==> src/rtl/conv5_window_gen_if.sv <==
// Pixel-in / window-out bundle for the 5x5 window generator.
// pix_valid qualifies pix_in; there is no ready, so a pixel is taken on every
// cycle that pix_valid is high. win_valid is a one-cycle strobe with no ready:
// the sink takes win_flat (and frame_done) on that cycle or loses it.
interface conv5_window_gen_if #(
    parameter int DATA_W = 8
);
    logic [DATA_W-1:0]    pix_in;
    logic                 pix_valid;
    logic [25*DATA_W-1:0] win_flat;
    logic                 win_valid;
    logic                 frame_done;

    modport master (
        output pix_in,
        output pix_valid,
        input  win_flat,
        input  win_valid,
        input  frame_done
    );

    modport slave (
        input  pix_in,
        input  pix_valid,
        output win_flat,
        output win_valid,
        output frame_done
    );
endinterface

==> src/rtl/conv5_window_gen.sv <==
// Raster pixel stream -> 5x5 neighbourhood windows, using four row-deep line
// buffers and a 5x5 shift register; one window per qualifying pixel.
module conv5_window_gen #(
    parameter int DATA_W = 8,
    parameter int IMG_W  = 28,
    parameter int IMG_H  = 28
) (
    input  logic                clk,
    input  logic                rst_n,
    conv5_window_gen_if.slave   bus
);
    localparam int CW = (IMG_W > 1) ? $clog2(IMG_W) : 1;
    localparam int RW = (IMG_H > 1) ? $clog2(IMG_H) : 1;

    localparam logic [CW-1:0] COL_LAST = CW'(IMG_W - 1);
    localparam logic [RW-1:0] ROW_LAST = RW'(IMG_H - 1);
    localparam logic [CW-1:0] COL_MIN  = CW'(4);
    localparam logic [RW-1:0] ROW_MIN  = RW'(4);

    logic [CW-1:0] col;
    logic [RW-1:0] row;

    logic [DATA_W-1:0] lb0 [IMG_W];
    logic [DATA_W-1:0] lb1 [IMG_W];
    logic [DATA_W-1:0] lb2 [IMG_W];
    logic [DATA_W-1:0] lb3 [IMG_W];

    logic [DATA_W-1:0]    win [25];
    logic [25*DATA_W-1:0] win_flat_r;
    logic                 win_valid_r;
    logic                 frame_done_r;

    // Line buffers are plain RAM: never reset, only read back after rewrite.
    always_ff @(posedge clk) begin
        if (bus.pix_valid) begin
            lb0[col] <= bus.pix_in;
            lb1[col] <= lb0[col];
            lb2[col] <= lb1[col];
            lb3[col] <= lb2[col];
        end
    end

    always_ff @(posedge clk or negedge rst_n) begin
        if (!rst_n) begin
            col          <= '0;
            row          <= '0;
            win_valid_r  <= 1'b0;
            frame_done_r <= 1'b0;
            for (int k = 0; k < 25; k++) begin
                win[k] <= '0;
            end
        end else begin
            win_valid_r  <= bus.pix_valid && (row >= ROW_MIN) && (col >= COL_MIN);
            frame_done_r <= bus.pix_valid && (row == ROW_LAST) && (col == COL_LAST);
            if (bus.pix_valid) begin
                if (col == COL_LAST) begin
                    col <= '0;
                    row <= (row == ROW_LAST) ? '0 : row + RW'(1);
                end else begin
                    col <= col + CW'(1);
                end
                for (int r = 0; r < 5; r++) begin
                    for (int c = 0; c < 4; c++) begin
                        win[r*5+c] <= win[r*5+c+1];
                    end
                end
                // Rightmost column, oldest row at the top.
                win[4]  <= lb3[col];
                win[9]  <= lb2[col];
                win[14] <= lb1[col];
                win[19] <= lb0[col];
                win[24] <= bus.pix_in;
            end
        end
    end

    always_comb begin
        win_flat_r = '0;
        for (int k = 0; k < 25; k++) begin
            win_flat_r[k*DATA_W +: DATA_W] = win[k];
        end
    end

    assign bus.win_flat   = win_flat_r;
    assign bus.win_valid  = win_valid_r;
    assign bus.frame_done = frame_done_r;
endmodule

==> src/flat_wrapper.sv <==
// flat-port wrapper written by rule: the top's interface ports become plain ports
module conv5_window_gen_flat 
#(
    parameter int DATA_W = 8,
    parameter int IMG_W  = 28,
    parameter int IMG_H  = 28
)
  (clk, rst_n, bus_pix_in, bus_pix_valid, bus_win_flat, bus_win_valid, bus_frame_done);
  conv5_window_gen_if #(.DATA_W(DATA_W)) bus_i ();
  input  logic clk;
  input  logic rst_n;
  input wire logic [$bits(bus_i.pix_in)-1:0] bus_pix_in;
  input wire logic [$bits(bus_i.pix_valid)-1:0] bus_pix_valid;
  output wire logic [$bits(bus_i.win_flat)-1:0] bus_win_flat;
  output wire logic [$bits(bus_i.win_valid)-1:0] bus_win_valid;
  output wire logic [$bits(bus_i.frame_done)-1:0] bus_frame_done;
  assign bus_i.pix_in = bus_pix_in;
  assign bus_i.pix_valid = bus_pix_valid;
  assign bus_win_flat = bus_i.win_flat;
  assign bus_win_valid = bus_i.win_valid;
  assign bus_frame_done = bus_i.frame_done;
  conv5_window_gen #(.DATA_W(DATA_W), .IMG_W(IMG_W), .IMG_H(IMG_H)) u_core (.clk(clk), .rst_n(rst_n), .bus(bus_i));
endmodule
==> config.mk <==
export PLATFORM = asap7
export DESIGN_NAME = conv5_window_gen_flat
export DESIGN_NICKNAME = d
export VERILOG_FILES = /design/src/rtl/conv5_window_gen_if.sv /design/src/rtl/conv5_window_gen.sv /design/src/flat_wrapper.sv
export SDC_FILE = /design/constraint.sdc
export NUM_CORES = 1
export LEC_CHECK = 0
export ABC_CLOCK_PERIOD_IN_PS = 640
export BUFFER_PORTS_ARGS = -buffer_cell BUFx2_ASAP7_75t_R
export CAP_MARGIN = 30
export CORE_MARGIN = 1
export CORE_UTILIZATION = 60
export CORNER = WC
export DETAILED_ROUTE_END_ITERATION = 8
export GPL_ROUTABILITY_DRIVEN = 0
export GPL_TIMING_DRIVEN = 0
export HOLD_SLACK_MARGIN = 12.0
export MAX_ROUTING_LAYER = M5
export PLACE_DENSITY_LB_ADDON = 0.05
export SLEW_MARGIN = 30
export SYNTH_ARGS = -nofsm -noshare
export SYNTH_HDL_FRONTEND = slang
export SYNTH_SLANG_ARGS = --single-unit
export TNS_END_PERCENT = 20
==> constraint.sdc <==
# times in ps, capacitances in fF
create_clock -name clk -period 640 [get_ports clk]
set_clock_uncertainty 5 [all_clocks]
set_input_delay 32 -clock clk [delete_from_list [all_inputs] [get_ports clk]]
set_output_delay 32 -clock clk [all_outputs]
set_load 1 [all_outputs]
# Yosys cells after proc, flatten, opt, wreduce, memory -nomap -nowiden
# Memories as Yosys holds them, arrays and structs flattened. A register that Yosys moved wholly into a read port is not among the register bits.
# Index checks and enable logic that the tools add are counted.
[classes]
add_sub_neg = 2
mux = 4
reduce_logical = 6
eq_ne = 2
magnitude_cmp = 2
[op_table]
columns = ["cell", "n"]
rows = [
  ["$add A5 B1 Y5 const B", 2],
  ["$eq A5 B5 Y1 const B", 2],
  ["$ge A5 B3 Y1 const B", 2],
  ["$mux W5", 2],
  ["$logic_and A1 B1 Y1", 4],
  ["$mux W1", 2],
  ["$reduce_and A2 Y1", 1],
  ["$logic_not A1 Y1", 1],
]
[word_totals]
ff_bits = 204
wordCells = 48
input_bits = 11
n_memories = 4
out_inout_bits = 202
mem_bits_rw = 896
[mem_list]
columns = ["memory", "words", "word_bits", "read_ports", "rd_ports_with_merged_regs", "wr", "line_no", "rtl"]
rows = [
  ["u_core.lb0", 28, 8, 1, 0, 1, "conv5_window_gen.sv:23", "logic [DATA_W-1:0] lb0 [IMG_W];"],
  ["u_core.lb1", 28, 8, 1, 0, 1, "conv5_window_gen.sv:24", "logic [DATA_W-1:0] lb1 [IMG_W];"],
  ["u_core.lb2", 28, 8, 1, 0, 1, "conv5_window_gen.sv:25", "logic [DATA_W-1:0] lb2 [IMG_W];"],
  ["u_core.lb3", 28, 8, 1, 1, 1, "conv5_window_gen.sv:26", "logic [DATA_W-1:0] lb3 [IMG_W];"],
]

# Depth between registers and ports, before layout
# Gate-level depths: netlist (run 1).
[depth]
depth_word = 3
mapped_depth = 11
depth_no_buf = 6

# Worst setup path before layout (run 1)
# No wires, ideal clock.
[synth_path]
path_type = "reg2reg"
from = "reg u_core.col[1]"
to = "reg u_core.win (netlist bit u_core.bus.win_flat[33]) (read register of u_core.lb3)"
n_path_buf = 3
arrival_ps = 490.5
period_less_slack_ps = 506.7
setup_slack_ps = 133.3
path_stages_with_launch = 10
setup_ps = 11.2
required_time_ps = 623.8
cell_sequence = "DFFASRHQNx1 > INVx2 > BUFx3 > AND2x2 > BUFx2 > AOI22x1 > AND3x1 > OR4x1 > OA211x2 > BUFx2"
[synth_lines]
columns = ["item", "line_no", "rtl"]
rows = [
  ["start, declared", "conv5_window_gen.sv:20", "logic [CW-1:0] col;"],
  ["start signal, assigned", "conv5_window_gen.sv:60", "col <= col + CW'(1);"],
  ["end, declared", "conv5_window_gen.sv:28", "logic [DATA_W-1:0] win [25];"],
]

# Worst setup path after layout (run 1)
[layout_path]
from = "reg u_core.col[1]"
to = "mem u_core.lb2[0][5]"
[layout_between]
elab_chain_len = 1
[layout_rtl]
columns = ["item", "line_no"]
rows = [
  ["$mem_v2 Z28 W8", "--"],
  ["end, declared", "conv5_window_gen.sv:25"],
]
# Several ways; a longest one is shown, not always the timed one.

==> flow_summary_export.csv, run 1 <==
group,metric,value,unit
critical_path,reg2reg_to,"u_core.lb2[0][5]",
timing,slew_headroom,43.30,%
worst_hold_path,hold_end,"u_core.lb0[12][0]",
timing,setup_viol,23,
layout,seqCellArea,341.6,µm²
critical_path,r2r_cells,8,
yosys,synth_comb_area_leader,"compound AO/OA/AOI/OAI gates",
clock_tree,cts_tree,"done",
floorplan,core,1200,µm²
critical_path,critPathMaxFanout,10,
global_routing,grt_pass1_wl,28.20,mm
route,via_per_inst,8.173,
critical_path,r2r_slack,-10,ps
route,vias,52350,
critical_path,critPathLaunch,"u_core.col[1]",
layout,n_antenna_cell,0,
yosys,synth-simple-area-share,21.67,%
yosys,synth_xor_area_share,0.04425,%
layout,multiInputGateArea,325.7,µm²
timing,max_freq,1538,MHz
yosys,synthCells,5512,
layout,post-route-util,65.77,%
yosys,synth-seq-cells,1108,
job,cap_viol_max_count,0,
critical_path,r2r-start,"u_core.col[1]",
global_routing,grt_max_degree,53,
layout,nFillCells,6573,
route,drc_errors,0,
floorplan,die_h,36.76,µm
floorplan,dieArea,1351,µm²
floorplan,start_util,60.41,%
yosys,syn_area,724.9,µm²
worst_hold_path,hold_depth,5,
timing,worst_slew_pin_slew,181.4,ps
critical_path,cp.required,782,ps
yosys,syn_area_per_cell,0.1315,µm²
floorplan,io_pins,213,
timing,worst_hold_slack,23.52,ps
worst_hold_path,min_from,"bus_pix_in[0]",
yosys,ys_seq_area_share,47.13,%
layout,drive_gt1_share,25.67,%
clock_tree,clockBufferDepth,3,
timing,fin_crit,650.1,ps
timing,hold_violations,0,
timing,drv_slew,0,
global_routing,grt_pass1_vias,43890,
clock_tree,cts-root-buf,"BUFx8",
worst_hold_path,hold_class,"input port to flip-flop",
route,drt_iter0_markers,1363,
timing,setup_slack,-10.09,ps
global_routing,gr-total-overflow,0,
yosys,synth_fa_ha_area_share,0,%
power,power.density,11140,nW/µm²
yosys,synth_compound_gate_area_share,23.15,%
floorplan,die_width,36.76,µm
clock_tree,clk_pin_slew,25,ps
yosys,yosysWarnings,1,
placement,hpwlAfterDp,14.84,mm
critical_path,critPathCaptureType,"flip-flop",
clock_tree,cts_sinks,1108,
yosys,yosys_most_used_dff,"DFFHQNx1",
status,status,"finished, violations left",
placement,io_buffer_count,203,
critical_path,cp-start-kind,"flip-flop",
global_routing,grt.total_usage,22.46,%
power,ir_drop,4.131,mV
timing,final.period_utilization,101.6,%
route,firstDrtPassIters,4,
layout,nNetsFinal,6050,
critical_path,criticalPathCategory,"flip-flop to flip-flop",
floorplan,num_rows,128,
status,violations,"negative setup slack",
route,drtAntennaViolNets,0,
clock_tree,insertion_delay,165,ps
timing,rsz0062_at_grt,"yes",
route,routed_wl,20.10,mm
yosys,synth_cell_types,29,
route,detail_route.wl_per_cell,3.138,µm
critical_path,crit_arrival,792,ps
power,leakage,8387,nW
clock_tree,cts_buffers,60,
layout,synthToLayoutAreaGrowth,8.872,%
yosys,ys_async_sr_fraction,19.13,%
clock_tree,h-tree-depth,2,
[final cells by class]
type                       count  share of cell area, %
buffer                       490                  5.021
sequential                  1108                  43.29
tap                          321                  1.186
tie                          212                  1.175
inverter                     429                  2.387
clock inverter                19                 0.2328
multi-input combinational   3484                  41.26
clock buffer                  88                  2.930
timing repair buffer         254                  2.516
[critical path, cell delays in order, from the launching register on]
cell and delay (ps):
DFFASRHQNx1 121, BUFx2 71, BUFx2 76, AND3x1 84
AND4x1 69, BUFx2 62, BUFx3 71, NOR2x1 29
AO21x1 36
[cell usage in the layout, fill, tap and decap left out, drive strengths merged]
cell type	n
BUF	832
AOI22	40
AND2	199
OAI21	60
NAND2	480
DFFHQN	896
TIEHI	212
OR2	48
XNOR2	2
OR3	63
DFFASRHQN	212
OR4	44
AO221	24
OA211	232
AO33	25
OA21	179
INV	447
AND3	19
CKINVDC	1
AND4	30
AO21	1116
NOR2	899
AOI221	24
[state kept, by name (all words and copies together) (netlist names)]
signal,count
u_core.bus.frame_done,1
u_core.row,5
u_core.lb1,224
u_core.lb0,224
u_core.lb3,224
u_core.bus.win_flat,200
u_core.bus.win_valid,1
u_core.col,5
u_core.lb2,224
[worst max path at each step]
stage                                to  slack, ps  depth (start not counted)
3_5_place_dp          u_core.lb3[16][6]        -20                          8
5_1_grt        u_core.bus.win_flat[115]         -4                         10
3_3_place_gp   u_core.bus.win_flat[106]        -93                          1
2_1_floorplan   u_core.bus.win_flat[33]        133                          9
4_1_cts                u_core.lb1[2][5]        0.3                          9
6_report               u_core.lb2[0][5]        -10                          8
[cell families after synthesis]
| kind of cell | after synthesis |
|---|---|
| xor+xnor | 2 |
| flops | 1108 |
| compound gates | 1700 |
| buf+inv | 919 |
| other cells | 1 |
| simple gates | 1782 |
[power breakdown]
group	switching, mW	total [mW]	internal (mW)
Combinational	2.09	4.07	1.97
Clock	0.569	1.18	0.607
Sequential	0.549	3.55	2.99
Total	3.21	8.79	5.57
[Yosys cell counts (63+ instances only)]
library cell	instances	area, µm²
AO21x1	1116	97.63
OA21x2	179	18.27
OA211x2	232	27.06
DFFASRHQNx1	212	80.36
NAND2x1	480	41.99
BUFx2	333	24.28
NOR2x1	897	78.47
DFFHQNx1	896	261.3
AND2x2	199	17.41
OR3x1	63	5.511
INVx1	426	18.63
BUFx3	131	11.46
[through the flow]
stage               setup WS, ps  total power, mW  setup TNS [ps]  instance area, µm²  cells
floorplan                  133.3            6.709               0               734.1   5723
global placement          -92.97            7.515          -13748               758.3   6247
detailed placement        -20.36            7.547          -522.9               759.9   6251
CTS                       0.3210            8.697               0               788.5   6403
global route              -3.879            9.006          -24.62               789.2   6405
finish                    -10.09            8.790          -129.6               789.2   6405
[routing by layer]
metal / wire, µm / vias to the layer above / share of wire, % / track usage [%]
M1: - / 18870 / - / -
M2: 7192 / 28790 / 36 / 43.04
M3: 8907 / 4364 / 44 / 32.32
M4: 3525 / 321 / 18 / 6.962
M5: 471 / 0 / 2.3 / 2.694
M6: 0 / 0 / 0 / -
M7: 0 / - / 0 / -
[repair_timing]
action / 4_1_cts / 5_1_grt
hold endpoints to repair: 480 / 32
hold buffers: 45 / 1
setup endpoints to repair: 184 / 238
pin swaps: 2 / 4
setup buffers: 0 / 1
resized for setup: 22 / 29
Power figures use the tool's default switching activity.
==> run 2: changes to the inputs <==
BUFFER_PORTS_ARGS = not set   (was -buffer_cell BUFx2_ASAP7_75t_R)
CORE_UTILIZATION = 41   (was 60)
DONT_BUFFER_PORTS = 1   (was not set)
==> run 2 against run 1 <==
The run still ends with negative setup slack unresolved. Clock power rose by 6%. Setup slack improved by 10 ps. Global-route usage down 4.5 points. Critical path type unchanged. Largest cell class unchanged. First-iteration DRC count fell by 23%. Critical endpoint is now u_core.bus.win_flat[35]. Highest routed layer unchanged. Count of clock-buffer cells in the layout increased by 16. Combinational power about the same. Final area fell by 1.2%. Die area up 44%. Register-to-register slack improved by 10 ps. Sequential power about the same.
==> flow_summary_export.csv, run 2 (synthesis results as in run 1) <==
group,metric,value,unit
power,power.density,11380,nW/µm²
route,firstDrtPassIters,4,
critical_path,reg2reg_to,"u_core.bus.win_flat[35]",
critical_path,r2r-start,"u_core.col[2]",
critical_path,worstPathCellList,"BUFx3 -> INVx2 -> BUFx3 -> AND2x2 -> BUFx5 -> AOI22x1 -> OA211x2 -> OR4x1 -> OA211x2 -> BUFx2",
critical_path,cp.depth,10,
critical_path,slowest_delay,86,ps
power,clock_power_share,14.1,%
power,leakage,8260,nW
route,via_per_inst,8.238,
clock_tree,cts-root-buf,"BUFx8",
critical_path,critPathMaxFanout,19,
critical_path,crit_arrival,777,ps
floorplan,dieArea,1940,µm²
placement,postPlaceCellArea,746.3,µm²
power,power_frac_seq,40.0,%
route,drt_iter0_markers,1043,
layout,final_cell_mix,"AO21x1, NOR2x1, DFFHQNx1",
layout,nNetsFinal,5857,
floorplan,die_width,44.05,µm
critical_path,criticalPathCategory,"flip-flop to flip-flop",
timing,final.period_utilization,100.0,%
clock_tree,cts_buffers,68,
layout,final_cell_area,779.5,µm²
floorplan,start_util,41.23,%
layout,post-route-util,44.34,%
clock_tree,clk_pin_slew,24,ps
global_routing,grt.total_usage,17.92,%
power,ir_drop,3.387,mV
placement,place_worst_setup_slack,-50.14,ps
route,detail_route.wl_per_cell,3.679,µm
clock_tree,h-tree-depth,3,
clock_tree,insertion_delay,152,ps
job,cap_viol_max_count,0,
global_routing,grt_pass1_vias,43280,
clock_tree,cts_tree,"done",
layout,final_common_cell,"AO21x1",
global_routing,gr-total-overflow,0,
timing,max_freq,1562,MHz
global_routing,grt_max_degree,110,
critical_path,critPathLaunch,"u_core.col[2]",
layout,nFillCells,9086,
timing,setup_viol,1,
timing,worst_slew_pin_slew,199.3,ps
floorplan,core,1758,µm²
floorplan,die_h,44.05,µm
route,drc_errors,0,
critical_path,critPathCaptureType,"flip-flop",
clock_tree,clockBufferDepth,3,
power,intPower,5.572,mW
global_routing,grt_pass1_wl,31.40,mm
placement,io_buffer_count,0,
route,vias,51770,
power,switching_share,37.09,%
timing,hold_violations,0,
power,power_switching,3.290,mW
route,routed_wl,23.12,mm
floorplan,num_rows,155,
timing,rsz0062_at_grt,"yes",
critical_path,crit_slowest_cell,"DFFASRHQNx1",
critical_path,cp-start-kind,"flip-flop",
status,violations,"negative setup slack",
critical_path,path_buf_inv,5,
layout,multiInputGateArea,325.9,µm²
critical_path,cp.required,777,ps
layout,n_antenna_cell,0,
layout,seqCellArea,341.6,µm²
clock_tree,cts_sinks,1108,
route,drtAntennaViolNets,0,
timing,drv_slew,0,
power,p_comb_share,46.0,%
worst_hold_path,hold_class,"input port to flip-flop",
layout,drive_gt1_share,23.41,%
critical_path,r2r_slack,-0.09,ps
timing,fin_crit,640.1,ps
status,status,"finished, violations left",
critical_path,crit_end,"u_core.bus.win_flat[35]",
timing,slew_headroom,37.72,%
timing,setup_slack,-0.09448,ps
floorplan,io_pins,213,
critical_path,r2r_cells,10,
layout,synthToLayoutAreaGrowth,7.538,%
placement,hpwlAfterDp,16.94,mm
critical_path,critical_path.top_delay_family,"buffers and inverters",
worst_hold_path,hold_depth,4,
[run 2: cell count changes in the layout (fill, tap and decap cells not counted), sizes merged]
cell	previous run	this run
INV	447	445
CKINVDC	1	0
BUF	832	647
[run 2: repair_timing]
action,CTS,global route
pin swaps,5,3
hold endpoints to repair,406,23
setup buffers,6,0
hold buffers,43,1
setup endpoints to repair,500,460
[run 2: worst min-delay path by stage]
stage / from / end / slack (ps)
CTS: bus_pix_in[0] / u_core.lb0[24][0] / 13
global route: bus_pix_in[0] / u_core.lb0[27][0] / 18
detailed placement: rst_n / u_core.bus.win_flat[170] / 38
floorplan: rst_n / u_core.bus.frame_done / -1
global placement: rst_n / u_core.bus.win_flat[162] / 3
finish: bus_pix_in[0] / u_core.lb0[24][0] / 25
[run 2: worst min-delay path, delay by kind of cell]
family	cells	cell delay (ps)
compound gates	1	48
buf+inv	3	113
[run 2: layout make-up]
| class | instances | area share, % |
|---|---|---|
| buffer | 489 | 5.132 |
| multi-input combinational | 3484 | 41.81 |
| clock buffer | 104 | 3.324 |
| inverter | 429 | 2.418 |
| tap | 388 | 1.451 |
| timing repair buffer | 54 | 0.6920 |
| sequential | 1108 | 43.83 |
| tie | 212 | 1.190 |
| clock inverter | 16 | 0.1608 |
[run 2: per-stage QoR]
| step | hold slack [ps] | cells | setup TNS (ps) | power (mW) |
|---|---|---|---|---|
| global placement | 3.409 | 6111 | -7639 | 7.552 |
| global route | 18.33 | 6284 | -73.26 | 9.136 |
| floorplan | -1.248 | 5723 | 0 | 6.709 |
| finish | 24.92 | 6284 | -0.09448 | 8.870 |
| CTS | 13.25 | 6281 | 0 | 8.816 |
| detailed placement | 38.03 | 6113 | -8553 | 7.568 |
[run 2: power by group through the flow]
stage / Sequential [mW] / Clock (mW) / Combinational [mW]
3_5_place_dp: 3.59 / 0 / 3.98
2_1_floorplan: 3.54 / 0 / 3.17
4_1_cts: 3.55 / 1.26 / 4.02
5_1_grt: 3.59 / 1.30 / 4.24
6_report: 3.54 / 1.25 / 4.08
3_3_place_gp: 3.59 / 0 / 3.96
[run 2: routing by layer]
metal  routed length, µm  GRT usage (%)  vias up
M1                     -              -    18490
M2                  9806          35.15    29900
M3                 10120          25.38     3157
M4                  2691          4.959      220
M5                   501          2.318        0
M6                     0              -        0
M7                     0              -        -
==> run 3: changes to the inputs <==
CORE_UTILIZATION = 55   (was 41)
TNS_END_PERCENT = not set   (was 20)
==> run 3 against run 2 <==
The flow still finishes with violations (negative setup slack). Wire length fell by 10%. Sequential power barely moved. First-iteration DRC count rose by 30%. Largest cell class unchanged. Largest power group unchanged.
==> flow_summary_export.csv, run 3 (synthesis results as in run 1) <==
group,metric,value,unit
critical_path,slowest_delay,82,ps
clock_tree,cts_sinks,1108,
layout,final_cell_mix,"AO21x1, NOR2x1, DFFHQNx1",
layout,synthToLayoutAreaGrowth,7.084,%
floorplan,die_width,38.30,µm
layout,nFillCells,7112,
critical_path,cp_common_cell,"BUFx3",
floorplan,num_rows,134,
power,power.density,11270,nW/µm²
critical_path,critPathLaunch,"u_core.col[2]",
critical_path,path_buf_inv,5,
placement,io_buffer_count,0,
critical_path,r2r_cells,10,
timing,hold_violations,0,
route,routed_wl,20.75,mm
route,drtAntennaViolNets,0,
timing,setup_slack,-1.584,ps
route,firstDrtPassIters,4,
layout,n_antenna_cell,0,
placement,hpwlAfterDp,15.16,mm
placement,placedCellCount,6059,
layout,final_common_cell,"AO21x1",
global_routing,grt_pass1_vias,42970,
route,via_per_inst,8.345,
clock_tree,clockBufferDepth,3,
critical_path,reg2reg_to,"u_core.lb3[15][1]",
critical_path,cp.depth,10,
power,leakage,8217,nW
timing,max_freq,1559,MHz
route,drt_iter0_markers,1353,
clock_tree,clk_pin_slew,27,ps
critical_path,cp.required,767,ps
critical_path,crit_arrival,769,ps
critical_path,worstPathCellList,"BUFx3 -> INVx2 -> BUFx3 -> AND2x2 -> BUFx2 -> AOI22x1 -> AO21x1 -> AND2x2 -> BUFx3 -> AO21x1",
floorplan,core,1311,µm²
critical_path,cp-start-kind,"flip-flop",
global_routing,gr-total-overflow,0,
timing,worst_slew_pin_slew,203.9,ps
worst_hold_path,hold_class,"input port to flip-flop",
floorplan,dieArea,1467,µm²
job,cap_viol_max_count,0,
timing,rsz0062_at_grt,"yes",
layout,nNetsFinal,5850,
floorplan,start_util,55.30,%
clock_tree,cts_buffers,61,
floorplan,die_h,38.30,µm
clock_tree,cts-root-buf,"BUFx8",
route,wl_m4,3.214,mm
route,drc_errors,0,
route,vias,51970,
critical_path,critPathCaptureType,"flip-flop",
layout,layoutNonFillerInstCount,6228,
critical_path,crit_slowest_cell,"DFFASRHQNx1",
critical_path,r2r_slack,-2,ps
global_routing,grt_pass1_wl,28.88,mm
timing,setup-tns-final,-6.562,ps
critical_path,r2r-start,"u_core.col[2]",
route,wl_m2,7.906,mm
power,ir_drop,4.127,mV
critical_path,critical_path.top_delay_family,"buffers and inverters",
status,status,"finished, violations left",
floorplan,io_pins,213,
critical_path,critPathMaxFanout,10,
critical_path,criticalPathCategory,"flip-flop to flip-flop",
route,detail_route.wl_per_cell,3.331,µm
timing,drv_slew,0,
critical_path,crit_end,"u_core.lb3[15][1]",
timing,setup_viol,8,
timing,slew_headroom,36.28,%
timing,final.period_utilization,100.2,%
route,m3_length,9.290,mm
layout,drive_gt1_share,23.23,%
clock_tree,h-tree-depth,2,
status,violations,"negative setup slack",
global_routing,grt.total_usage,21.28,%
global_routing,grt_max_degree,213,
clock_tree,cts_tree,"done",
timing,fin_crit,641.6,ps
clock_tree,insertion_delay,169,ps
## run 3: cell count changes in the layout (fill, tap and decap cells not counted), sizes merged
cell  previous run  this run
BUF            647       640
INV            445       448
## run 3: what timing repair did
action	CTS	global route
pin swaps	1	3
endpoints found under the hold margin	476	83
hold buffers	45	3
endpoints found under the setup margin	220	237
setup buffers	0	2
## run 3: worst min-delay path, stage by stage
cell,delay (ps)
BUFx2,24
BUFx2,30
BUFx2,29
BUFx2,53
AO21x1,44
## run 3: how the worst min path moves through the flow
| stage | start | endpoint | slack (ps) | cells after the start |
|---|---|---|---|---|
| final | bus_pix_in[6] | u_core.lb0[15][6] | 22 | 5 |
| after global routing | bus_pix_in[6] | u_core.lb0[11][6] | 15 | 5 |
| after CTS | bus_pix_in[6] | u_core.lb0[15][6] | 13 | 5 |
| after detailed placement | rst_n | u_core.bus.win_flat[164] | 4 | 0 |
| after global placement | rst_n | u_core.bus.win_flat[164] | 3 | 0 |
| after floorplan | rst_n | u_core.bus.frame_done | -1 | 0 |
## run 3: power breakdown
group	total (mW)	switching, mW	internal [mW]
sequential	3.55	0.549	2.99
combinational	3.99	2.08	1.90
clock	1.21	0.571	0.639
## run 3: metal layers
metal,vias to the layer above,global-route usage (%),share of wire (%)
M1,18480,-,-
M2,29280,42.27,38
M3,3967,30.68,45
M4,238,5.661,15
M5,0,1.835,1.6
M6,0,-,0
M7,-,-,0
## run 3: metrics by stage
stage / cell area, µm² / total power [mW] / setup WS (ps) / util [%] / hold slack (ps)
global route: 776.3 / 8.974 / -2.850 / 59.21 / 14.51
detailed placement: 743.9 / 7.472 / -24.31 / 56.75 / 3.571
global placement: 743.9 / 7.450 / -25.15 / 56.75 / 3.390
finish: 776.3 / 8.745 / -1.584 / 59.21 / 21.77
CTS: 773.8 / 8.668 / 0.09059 / 59.03 / 13.16
floorplan: 734.1 / 6.709 / 133.3 / - / -1.248
## run 3: cell type report
class	instances	area (µm²)	share of cell area (%)
Buffer	490	39.69	5.113
Inverter	429	18.84	2.427
Tap cell	336	9.798	1.262
Tie cell	212	9.273	1.195
Timing Repair Buffer	53	5.307	0.6837
Clock inverter	19	1.414	0.1822
Multi-Input combinational cell	3484	325.6	41.95
Clock buffer	97	24.65	3.176
Sequential cell	1108	341.6	44.01
